**src/rtl/timebase_gen.sv**
```systemverilog
// timebase_gen: shared millisecond timebase for the frontend.
//   Free-running sub-period counter, wide period (time-tag) counter and a
//   one-cycle period_done strobe. Period length is runtime-programmable
//   (taken at each natural wrap) and the counters can be realigned to an
//   external sync pulse, with drift/lock reporting.
// Ports:
//   clk, rst      : clock, synchronous active-high reset
//   tt_len        : requested period length in clocks (sampled at natural wrap)
//   sync_en       : enables sync realignment
//   sync_in       : single-cycle external sync pulse
//   period_load   : period value loaded on an accepted sync
//   counter       : clocks elapsed in current period (0..len-1)
//   period        : completed-period count
//   period_done   : strobe on first cycle of each new period
//   sync_err      : strobe when an accepted sync missed the boundary
//   drift         : counter value seen at the last accepted sync
//   locked        : last accepted sync landed exactly on the boundary
module timebase_gen #(
  parameter int unsigned CNT_W      = 17,
  parameter int unsigned PERIOD_W   = 48,
  parameter int unsigned CLK_PER_TT = 90000
) (
  input  logic                clk,
  input  logic                rst,
  input  logic [CNT_W-1:0]    tt_len,
  input  logic                sync_en,
  input  logic                sync_in,
  input  logic [PERIOD_W-1:0] period_load,
  output logic [CNT_W-1:0]    counter,
  output logic [PERIOD_W-1:0] period,
  output logic                period_done,
  output logic                sync_err,
  output logic [CNT_W-1:0]    drift,
  output logic                locked
);

  // Reset length obeys the same minimum-of-2 rule as programmed lengths.
  localparam int unsigned RST_LEN = (CLK_PER_TT < 2) ? 2 : CLK_PER_TT;

  logic [CNT_W-1:0] active_len;
  logic [CNT_W-1:0] len_m1;
  logic [CNT_W-1:0] tt_len_clamped;
  logic             sync_acc;
  logic             at_end;

  assign len_m1         = active_len - CNT_W'(1);
  assign tt_len_clamped = (tt_len < CNT_W'(2)) ? CNT_W'(2) : tt_len;
  assign sync_acc       = sync_en & sync_in;
  assign at_end         = (counter == len_m1);

  always_ff @(posedge clk) begin
    if (rst) begin
      counter     <= '0;
      period      <= '0;
      period_done <= 1'b0;
      sync_err    <= 1'b0;
      drift       <= '0;
      locked      <= 1'b0;
      active_len  <= CNT_W'(RST_LEN);
    end else if (sync_acc) begin
      // Realign: active_len deliberately kept; a pending tt_len waits
      // for the next natural wrap.
      counter     <= '0;
      period      <= period_load;
      period_done <= 1'b1;
      drift       <= counter;
      locked      <= at_end;
      sync_err    <= ~at_end;
    end else if (at_end) begin
      counter     <= '0;
      period      <= period + PERIOD_W'(1);
      period_done <= 1'b1;
      sync_err    <= 1'b0;
      active_len  <= tt_len_clamped;
    end else begin
      counter     <= counter + CNT_W'(1);
      period_done <= 1'b0;
      sync_err    <= 1'b0;
    end
  end

endmodule

```
**config.mk**
```make
export PLATFORM = ihp-sg13g2
export DESIGN_NAME = timebase_gen
export DESIGN_NICKNAME = d
export VERILOG_FILES = /design/src/rtl/timebase_gen.sv
export SDC_FILE = /design/constraint.sdc
export NUM_CORES = 1
export LEC_CHECK = 0
export ABC_CLOCK_PERIOD_IN_PS = 4350
export BUFFER_PORTS_ARGS = -buffer_cell sg13g2_buf_2
export CAP_MARGIN = 10
export CORE_ASPECT_RATIO = 1.4
export CORE_MARGIN = 20
export CORE_UTILIZATION = 60
export CTS_CLUSTER_SIZE = 7
export DETAILED_ROUTE_END_ITERATION = 6
export HOLD_SLACK_MARGIN = 0.05
export PLACE_DENSITY = 0.87
export REMOVE_ABC_BUFFERS = 1
export SLEW_MARGIN = 10
export SYNTH_ARGS = -nofsm -noshare
export SYNTH_HDL_FRONTEND = slang
export SYNTH_SLANG_ARGS = --single-unit
```
**constraint.sdc**
```tcl
create_clock -name clk -period 4.35 [get_ports clk]
set_clock_uncertainty 0.15 [all_clocks]
set_input_delay 0.6525 -clock clk [delete_from_list [all_inputs] [get_ports clk]]
set_output_delay 0.6525 -clock clk [all_outputs]
set_load 0.02 [all_outputs]
```
==> metrics.cfg, run 1 <==
[worst_setup_path]
worstPathArrival_ns=2.56
reg2reg_from=active_len[1]
startpoint_type=flop
cp.required_ns=4.38
critical_path_class=flop to flop
reg2reg_depth=9
regToRegSetupSlack_ns=1.82
cp-end-kind=flop
path_max_fanout=8
r2r-end=period[26]

[clock_tree]
numCtsBuffers=17
cts-resized-gates=0
cts_root_buffer=buf_8
clk_latency_ns=0.30
htreeDepth=4
clk_pin_slew_worst_paths_ns=0.03
cts_tree=built
hold_buffers=0
clk_path_buf_depth=2
clock_sinks=102
cts_setup_buffers=0

[routing]
via_per_inst=5.94
drt_pass1_iterations=5
ant_nets=0
postRouteWirelength_um=25100
wl_per_cell_um=24.4
route.vias.total=6115
first_iter_violations=396
route.detailed.drc=0

[synth]
synth_compound_area_frac=0.0964
syn_inst=760
ys_warn_count=1
synth.ff_latch_count=102
netlist_area_sq_um=11400
ys_top_cells_by_area=dfrbpq_1 (44%), nand2_1 (5.4%), xnor2_1 (5.0%)
avgSynthCellArea_sq_um=15.0
yosys.area_share.simple=0.321
synth_xor_area_frac=0.0661
yosysMostFrequentCell=dfrbpq_1
synth_area_leader_cell=dfrbpq_1
synth_flop_cell=dfrbpq_1
synthTopCellsByCount=dfrbpq_1 (102), nand2_1 (85), nand3_1 (58)
ys_types=34
synthMuxAreaShare=0.0127
synth_comb_area_leader=simple AND/OR/NAND/NOR gates
synth-seq-area-share=0.438
yosysTopAreaCellShare=0.438

[timing]
tightest_slew_ns=0.458
drv_fanout=1
drv_slew=0
fmax_ghz=0.396
fin_crit_sh=0.581
final.setup.tns_ns=0
hold_viol=0
setup_viol=0
relSlewSlack=0.817
fin_crit_ns=2.53
rsz0062_at_grt=false

[min_path]
min_from=drift[3]
hp-class=flop to flop
holdPathStages=2
holdPathEnd=drift[3]

[floorplan]
die_area_sq_um=31800
start_util=0.619
die_h_um=203
die_width_um=157
ios=154
rows=42
coreArea_sq_um=18400
n_tap_cell=0

[cells_and_area]
antenna_cells_inserted=0
nFillCells=887
drive_above_1_share=0.172
syn_to_final_growth_pct=23.9
final_core_util=0.767
stdcell_area_sq_um=14200
fin_nets=1090

[power]
share_comb_of_total_power=0.073
seq_power_share=0.570
p_clk_frac=0.357
p_per_area_nw_per_um2=166
power.leakage_nw=337
switchingPower_w=0.000416
vdd_drop_max_mv=2.26
switching_share=0.177
internal_power_w=0.00193

[outcome]
status=complete, but fails checks
violations=max-fanout violations

[placed_design]
gp_congestion=0.549
port_buffers=153
hpwl_um=19800
post_dp_cell_area_sq_um=13300

[global_route]
grt_usage=0.107
antenna_found_initial=0
grt_pass1_wl_um=39200
grt_max_degree=17
grt_overflow=0
grt_pass1_vias=5963

[run]
max_cap_violations=0

## metal layers
| metal | vias to the layer above | wire length (um) | global-route usage |
|---|---|---|---|
| Metal4 | 2 | 1050 | 0.00141 |
| Metal5 | - | 6 | 0 |
| Metal1 | 3169 | - | - |
| Metal3 | 197 | 10000 | 0.149 |
| Metal2 | 2747 | 14000 | 0.292 |
## critical path: stages, from the launching register on
cell and delay (ns):
dfrbpq_1 0.23, nor4_2 0.31, nand2_2 0.19, nor4_1 0.24, nor2_1 0.07, a221oi_1 0.36
nand3_1 0.41, buf_1 0.22, mux2_1 0.15, nand2b_1 0.08
## power groups by stage
| stage | combinational [W] | sequential, W | clock (W) |
|---|---|---|---|
| finish | 0.000171 | 0.00134 | 0.000838 |
| global route | 0.000188 | 0.00134 | 0.000888 |
| CTS | 0.000170 | 0.00134 | 0.000851 |
| detailed placement | 0.000169 | 0.00135 | 0 |
| global placement | 0.000166 | 0.00135 | 0 |
| floorplan | 0.0000663 | 0.00136 | 0 |
## state kept, by name, summed over array words and instances, names as in the netlist
signal	count
counter	17
period	48
active_len	17
period_done	1
sync_err	1
locked	1
drift	17
## worst max path at each step
stage                     cells past startpoint          start           to
final                                         9  active_len[1]   period[26]
after global routing                          9     period[17]   period[41]
after CTS                                     9     period[17]   period[41]
after detailed placement                      9     period[17]   period[43]
after global placement                        9     period[17]   period[43]
after floorplan                               3        sync_in  counter[10]
## cell type report
cell class	instances	area, sq um	area share
tie	102	740	0.0523
multi-input combinational	563	5660	0.400
timing repair buffer	214	1830	0.129
clock inverter	10	54.4	0.00385
sequential	102	5000	0.353
clock buffer	17	749	0.0530
inverter	21	114	0.00808
## logic make-up after synthesis
kind of cell | count (synthesis)
DFF | 102
muxes | 8
other | 1
and+or+nand+nor | 390
buffers and inverters | 94
xor gates and xnor gates | 52
AOI/OAI and AO/OA | 113
## metrics by stage
stage | power, W | hold slack, ns | std cells | setup slack [ns]
after global routing | 0.00242 | 0.169 | 1029 | 1.62
after detailed placement | 0.00152 | 0.139 | 1002 | 1.88
after floorplan | 0.00143 | 0.143 | 788 | 1.36
final | 0.00235 | 0.145 | 1029 | 1.82
after CTS | 0.00236 | 0.148 | 1029 | 1.84
after global placement | 0.00151 | 0.133 | 1002 | 1.91
## layout by cell type, fill, tap and decap left out, types with 2 or more instances in the layout
master / count
a21o_1: 3
a21oi_1: 56
a221oi_1: 9
a22oi_1: 9
and2_1: 13
and3_1: 10
and4_1: 10
buf_1: 61
buf_16: 16
buf_2: 153
dfrbpq_1: 102
inv_1: 31
mux2_1: 8
nand2_1: 85
nand2b_1: 32
nand3_1: 58
nand3b_1: 6
nand4_1: 25
nor2_1: 38
nor2b_1: 15
nor3_1: 31
nor4_1: 43
nor4_2: 4
o21ai_1: 36
or2_1: 7
or3_1: 2
or4_1: 8
tiehi: 102
xnor2_1: 39
xor2_1: 13
Power figures use the tool's default switching activity.
==> inputs of run 2 (changes only) <==
--- a/config.mk
+++ b/config.mk
@@ -5,16 +5,16 @@
 export SDC_FILE = /design/constraint.sdc
 export NUM_CORES = 1
 export LEC_CHECK = 0
-export ABC_CLOCK_PERIOD_IN_PS = 4350
+export ABC_CLOCK_PERIOD_IN_PS = 2200
 export BUFFER_PORTS_ARGS = -buffer_cell sg13g2_buf_2
 export CAP_MARGIN = 10
 export CORE_ASPECT_RATIO = 1.4
 export CORE_MARGIN = 20
-export CORE_UTILIZATION = 60
+export CORE_UTILIZATION = 50
 export CTS_CLUSTER_SIZE = 7
 export DETAILED_ROUTE_END_ITERATION = 6
 export HOLD_SLACK_MARGIN = 0.05
-export PLACE_DENSITY = 0.87
+export PLACE_DENSITY = 0.77
 export REMOVE_ABC_BUFFERS = 1
 export SLEW_MARGIN = 10
 export SYNTH_ARGS = -nofsm -noshare
==> constraint.sdc (replaced) <==
create_clock -name clk -period 2.2 [get_ports clk]
set_clock_uncertainty 0.15 [all_clocks]
set_input_delay 0.33 -clock clk [delete_from_list [all_inputs] [get_ports clk]]
set_output_delay 0.33 -clock clk [all_outputs]
set_load 0.02 [all_outputs]
==> run 2 against run 1 <==
The flow still finishes with violations (max-fanout violations). Die area rose by 15%. Hold slack worse by 0.072 ns. Sequential power is 97% higher. Flip-flop and latch count unchanged. Combinational power rose by 100%. Maximum frequency up 21%. Power increased by 98%. First-iteration DRC count shrank 9.6%. Routed wire length up 3.0%. Clock power grew 98%. Clock-buffer cell count stayed put. Register-to-register slack worse by 1.7 ns. Largest power group unchanged.
==> metrics.cfg, run 2 (same netlist as run 1, synthesis figures left out) <==
[worst_setup_path]
crit_start=active_len[1]  ; unchanged
r2r-end=period[6]  ; was period[26]
critical_path_class=flop to flop  ; unchanged
cp-end-kind=flop  ; unchanged
cp.required_ns=2.23  ; was 4.38 ns
worstPathArrival_ns=2.11  ; was 2.56 ns
regToRegSetupSlack_ns=0.11  ; was 1.82 ns
reg2reg_depth=13  ; was 9
startpoint_type=flop  ; unchanged
reg2reg_from=active_len[1]  ; unchanged
path_max_fanout=8  ; unchanged

[placed_design]
port_buffers=153  ; unchanged
gp_congestion=0.560  ; was 0.549
pre_cts_ws_ns=0.0688  ; was 1.88 ns
hpwl_um=20600  ; was 19800 um

[routing]
wl_per_cell_um=24.4  ; about the same
drt_pass1_iterations=5  ; unchanged
ant_nets=0  ; unchanged
route.vias.total=6203  ; was 6115
route.detailed.drc=0  ; unchanged
postRouteWirelength_um=25800  ; was 25100 um
via_per_inst=5.85  ; was 5.94
first_iter_violations=358  ; was 396

[power]
vdd_drop_max_mv=5.97  ; was 2.26 mV
switching_share=0.177  ; about the same
internal_power_w=0.00382  ; was 0.00193 W
share_comb_of_total_power=0.074  ; was 0.073
power.leakage_nw=546  ; was 337 nW
p_clk_frac=0.357  ; about the same
seq_power_share=0.569  ; was 0.570
p_per_area_nw_per_um2=320  ; was 166 nW/um^2
switchingPower_w=0.000825  ; was 0.000416 W
power_w=0.00465  ; was 0.00235 W

[cells_and_area]
drive_above_1_share=0.188  ; was 0.172
multi_input_area_sq_um=5690  ; was 5660 sq um
nFillCells=1148  ; was 887
largest_reg_flops=48  ; unchanged
final_common_cell=buf_2  ; unchanged
syn_to_final_growth_pct=27.2  ; was 23.9%
layout_common_cells=buf_2 (165), dfrbpq_1 (102), tiehi (102), nand2_1 (85), buf_1 (73)  ; was buf_2 (153), dfrbpq_1 (102), tiehi (102), nand2_1 (85), buf_1 (61)
seqCellArea_sq_um=5000  ; unchanged
fin_nets=1122  ; was 1090
antenna_cells_inserted=0  ; unchanged
largest_register=period  ; unchanged

[floorplan]
coreArea_sq_um=22100  ; was 18400 sq um
rows=46  ; was 42
die_h_um=219  ; was 203 um
ios=154  ; unchanged
die_area_sq_um=36700  ; was 31800 sq um
n_tap_cell=0  ; unchanged
start_util=0.516  ; was 0.619
die_width_um=168  ; was 157 um

[timing]
tightest_slew_ns=0.273  ; was 0.458 ns
final.setup.tns_ns=0  ; unchanged
fmax_ghz=0.479  ; was 0.396 GHz
setup_slack_ns=0.114  ; was 1.82 ns
fin_crit_ns=2.09  ; was 2.53 ns
hold_viol=0  ; unchanged
setup_viol=0  ; unchanged
relSlewSlack=0.891  ; was 0.817
drv_slew=0  ; unchanged
fin_crit_sh=0.948  ; was 0.581
drv_fanout=1  ; unchanged

[global_route]
grtUsagemetal4=0.000865  ; was 0.00141
grt.busiest_layer=Metal2  ; unchanged
metal2_usage=0.254  ; was 0.292
antenna_found_initial=0  ; unchanged
grt_pass1_wl_um=39400  ; was 39200 um
grt_max_degree=17  ; unchanged
grt_overflow=0  ; unchanged
grt_usage=0.0935  ; was 0.107
metal3_usage=0.134  ; was 0.149
grt_pass1_vias=5871  ; was 5963

[outcome]
status=complete, but fails checks  ; unchanged
violations=max-fanout violations  ; unchanged

[clock_tree]
cts_root_buffer=buf_8  ; unchanged
clk_latency_ns=0.30  ; about the same
numCtsBuffers=17  ; unchanged
clk_pin_slew_worst_paths_ns=0.03  ; about the same
htreeDepth=4  ; unchanged
clock_sinks=102  ; unchanged
cts_tree=built  ; unchanged
clk_path_buf_depth=2  ; unchanged

[run]
max_cap_violations=0  ; unchanged

[min_path]
holdPathStages=3  ; was 2
min_from=tt_len[0]  ; was drift[3]
hp-class=input pin to flop  ; was flop to flop
holdPathEnd=active_len[0]  ; was drift[3]

[run 2: metal layers]
metal,routed length (um),up-vias
Metal2,14100,2760
Metal3,10600,204
Metal1,-,3236
Metal4,1080,3
Metal5,16,-
[run 2: what timing repair did]
action,CTS,global route
gates resized for setup,0,5
setup endpoints to repair,0,54
hold buffers,0,1
setup buffers,0,9
endpoints found under the hold margin,0,1
[run 2: how the worst max path moves through the flow]
stage	endpoint	slack, ns	depth (start not counted)
final	period[6]	0.11	13
after global routing	active_len[0]	-0.01	12
after CTS	period[3]	0.05	10
after detailed placement	period[32]	0.07	9
after global placement	period[43]	0.14	11
after floorplan	counter[10]	-0.47	3
[run 2: power groups by stage]
stage	clock network, W	logic, W	registers [W]
final	0.00166	0.000344	0.00264
after global routing	0.00175	0.000379	0.00265
after CTS	0.00169	0.000342	0.00264
after detailed placement	0	0.000340	0.00267
after global placement	0	0.000338	0.00266
after floorplan	0	0.000131	0.00269
[run 2: cell type report]
class                      count  area share
clock buffer                  17      0.0516
inverter                      21     0.00787
clock inverter                10     0.00375
sequential                   102       0.344
tie                          102      0.0510
multi-input combinational    563       0.392
timing repair buffer         246       0.150
[run 2: stage by stage]
step,hold slack [ns],util,std cells,cell area (sq um)
after floorplan,0.143,-,788,11500
after global placement,0.133,0.615,1023,13600
after detailed placement,0.141,0.615,1024,13600
after CTS,0.0529,0.651,1051,14400
after global routing,0.0505,0.657,1061,14500
final,0.0726,0.657,1061,14500
[run 2: worst max-delay path, stage by stage (launching register included)]
cell and delay (ns):
dfrbpq_1 0.22, nor4_2 0.15, buf_2 0.14, nand2_2 0.10, buf_1 0.10, nor4_1 0.15, nor3_1 0.09, or4_1 0.22
buf_4 0.09, buf_8 0.08, buf_2 0.11, nor4_1 0.15, xnor2_1 0.13, a21oi_1 0.08
==> inputs of run 3 (changes only) <==
--- a/config.mk
+++ b/config.mk
@@ -5,12 +5,13 @@
 export SDC_FILE = /design/constraint.sdc
 export NUM_CORES = 1
 export LEC_CHECK = 0
+export ABC_AREA = 1
 export ABC_CLOCK_PERIOD_IN_PS = 2200
 export BUFFER_PORTS_ARGS = -buffer_cell sg13g2_buf_2
 export CAP_MARGIN = 10
 export CORE_ASPECT_RATIO = 1.4
 export CORE_MARGIN = 20
-export CORE_UTILIZATION = 50
+export CORE_UTILIZATION = 49
 export CTS_CLUSTER_SIZE = 7
 export DETAILED_ROUTE_END_ITERATION = 6
 export HOLD_SLACK_MARGIN = 0.05
==> run 3 against run 2 <==
The flow finishes with violations (max-fanout violations, negative setup slack). First-iteration DRC count decreased by 31%. Via count decreased by 8.0%. Largest power group unchanged. Maximum frequency fell by 14%. Die area is 5.7% lower. Hold slack improved by 0.028 ns.
==> metrics.cfg, run 3 <==
[synth]
synth_area_leader_cell=dfrbpq_1  ; unchanged
ys_warn_count=1  ; unchanged
synth.ff_latch_count=102  ; unchanged
synth_flop_cell=dfrbpq_1  ; unchanged
synthTopCellsByCount=dfrbpq_1 (102), a21oi_1 (86), inv_1 (82)  ; was dfrbpq_1 (102), nand2_1 (85), nand3_1 (58)
avgSynthCellArea_sq_um=14.9  ; was 15.0 sq um
netlist_area_sq_um=10400  ; was 11400 sq um
ys_top_cells_by_area=dfrbpq_1 (48%), a21oi_1 (7.5%), nand2_1 (5.2%)  ; was dfrbpq_1 (44%), nand2_1 (5.4%), xnor2_1 (5.0%)
ys_types=30  ; was 34
synth-seq-area-share=0.481  ; was 0.438
yosysMostFrequentCell=dfrbpq_1  ; unchanged
syn_inst=699  ; was 760
yosysTopAreaCellShare=0.481  ; was 0.438

[worst_setup_path]
path_max_fanout=5  ; was 8
startpoint_type=flop  ; unchanged
cp-end-kind=flop  ; unchanged
critical_path_class=flop to flop  ; unchanged
worstPathArrival_ns=2.44  ; was 2.11 ns
cp.required_ns=2.21  ; was 2.23 ns

[floorplan]
die_h_um=212  ; was 219 um
n_tap_cell=0  ; unchanged
rows=44  ; was 46
ios=154  ; unchanged
coreArea_sq_um=20400  ; was 22100 sq um
start_util=0.508  ; was 0.516
die_area_sq_um=34600  ; was 36700 sq um
die_width_um=163  ; was 168 um

[timing]
setup_viol=85  ; was 0
relSlewSlack=0.881  ; was 0.891
rsz0062_at_grt=true
drv_fanout=1  ; unchanged
hold_ws_ns=0.100  ; was 0.0726 ns
setup_slack_ns=-0.231  ; was 0.114 ns
hold_viol=0  ; unchanged
tightest_slew_ns=0.299  ; was 0.273 ns
fin_crit_ns=2.43  ; was 2.09 ns
drv_slew=0  ; unchanged
fmax_ghz=0.411  ; was 0.479 GHz
fin_crit_sh=1.10  ; was 0.948

[routing]
route.detailed.drc=0  ; unchanged
wl_per_cell_um=22.8  ; was 24.4 um
route.vias.total=5707  ; was 6203
ant_nets=0  ; unchanged
first_iter_violations=247  ; was 358
drt_pass1_iterations=4  ; was 5
via_per_inst=5.32  ; was 5.85
postRouteWirelength_um=24400  ; was 25800 um

[outcome]
violations=max-fanout violations, negative setup slack  ; was max-fanout violations
status=complete, but fails checks  ; unchanged

[min_path]
hp-class=input pin to flop  ; unchanged

[placed_design]
port_buffers=153  ; unchanged
place_inst=1031  ; was 1024
gp_congestion=0.570  ; was 0.560
hpwl_um=19700  ; was 20600 um
pre_cts_ws_ns=-0.245  ; was 0.0688 ns

[global_route]
grt_overflow=0  ; unchanged
grt_pass1_wl_um=37400  ; was 39400 um
grt_usage=0.0948  ; was 0.0935
grt_max_degree=17  ; unchanged
grt_pass1_vias=5683  ; was 5871
antenna_found_initial=0  ; unchanged

[clock_tree]
clock_sinks=102  ; unchanged
clk_pin_slew_worst_paths_ns=0.03  ; about the same
cts_tree=built  ; unchanged
htreeDepth=4  ; unchanged
clk_latency_ns=0.30  ; about the same
clk_path_buf_depth=2  ; unchanged
cts_root_buffer=buf_8  ; unchanged
numCtsBuffers=17  ; unchanged

[cells_and_area]
largest_register=period  ; unchanged
final_common_cell=buf_2  ; unchanged
syn_to_final_growth_pct=38.0  ; was 27.2%
fin_nets=1133  ; was 1122
layout_common_cells=buf_2 (170), tiehi (102), dfrbpq_1 (101), inv_1 (92), buf_1 (88)  ; was buf_2 (165), dfrbpq_1 (102), tiehi (102), nand2_1 (85), buf_1 (73)
instances_no_fill=1072  ; was 1061
final_core_util=0.701  ; was 0.657
drive_above_1_share=0.233  ; was 0.188
largest_reg_flops=48  ; unchanged
nFillCells=1040  ; was 1148
antenna_cells_inserted=0  ; unchanged

[power]
vdd_drop_max_mv=17.9  ; was 5.97 mV
power.leakage_nw=464  ; was 546 nW
p_per_area_nw_per_um2=319  ; was 320 nW/um^2

[run]
max_cap_violations=0  ; unchanged

## run 3: final timing paths
check           startpoint       endpoint  slack (ns)  cells after the start
min reg2reg     counter[0]     counter[0]        0.14                      1
max          active_len[0]     period[41]       -0.23                     20
min              tt_len[5]  active_len[5]        0.10                      3
max reg2reg  active_len[0]     period[41]       -0.23                     20
## run 3: metrics by stage
stage	setup TNS (ns)	cell area, sq um	power, W
final	-13.50	14300	0.00457
after global routing	-32.74	14300	0.00470
after floorplan	-66.03	10800	0.00275
after detailed placement	-15.13	13200	0.00292
after CTS	-11.69	14200	0.00459
after global placement	-11.09	13200	0.00292
## run 3: where the power goes
group	internal (W)	switching, W
logic	0.000132	0.000183
clock network	0.00110	0.000557
registers	0.00256	0.0000341
total	0.00379	0.000775
## run 3: metal layers
layer	vias to the layer above	wire [um]	part of all wire	track usage
Metal3	97	10700	0.44	0.147
Metal4	0	568	0.023	0
Metal5	-	0	0	0
Metal1	3084	-	-	-
Metal2	2526	13200	0.54	0.243
## run 3: logic make-up (layout without fill, tap and decap cells)
logic type      count (synthesis)  in the layout  share of synthesized area
simple gates                  250            250                      0.213
compound gates                182            182                      0.168
buf+inv                       121            393                     0.0772
flops                         102            102                      0.481
xor+xnor                       43             43                     0.0601
other cells                     1            102                   0.000699
## run 3: worst max-delay path: stages, from the launching register on
cell and delay (ns):
dfrbpq_2 0.18, nor2_2 0.07, nand3_1 0.11, nor2_2 0.09, nand4_1 0.16, nor2_2 0.11, nand2_2 0.06, nor2_2 0.06
nand3_1 0.11, nor2_2 0.08, inv_1 0.05, nor2_2 0.07, xnor2_1 0.12, nor2_1 0.07, nand3b_1 0.12, nor3_2 0.18
nand2_2 0.13, inv_4 0.08, buf_8 0.09, nand3_1 0.09, a21oi_1 0.09
## run 3: repair_timing
item,4_1_cts,5_1_grt
setup buffers,5,10
pin swaps,6,12
setup endpoints to repair,84,85
resized for setup,23,18
hold endpoints to repair,1,0
hold buffers,1,0
## run 3: area by class of cell
type | instances | area, sq um | share of cell area
sequential | 102 | 5000 | 0.349
multi-input combinational | 475 | 4670 | 0.326
timing repair buffer | 282 | 2650 | 0.185
clock buffer | 17 | 749 | 0.0523
tie | 102 | 740 | 0.0517
inverter | 84 | 468 | 0.0327
clock inverter | 10 | 54.4 | 0.00380
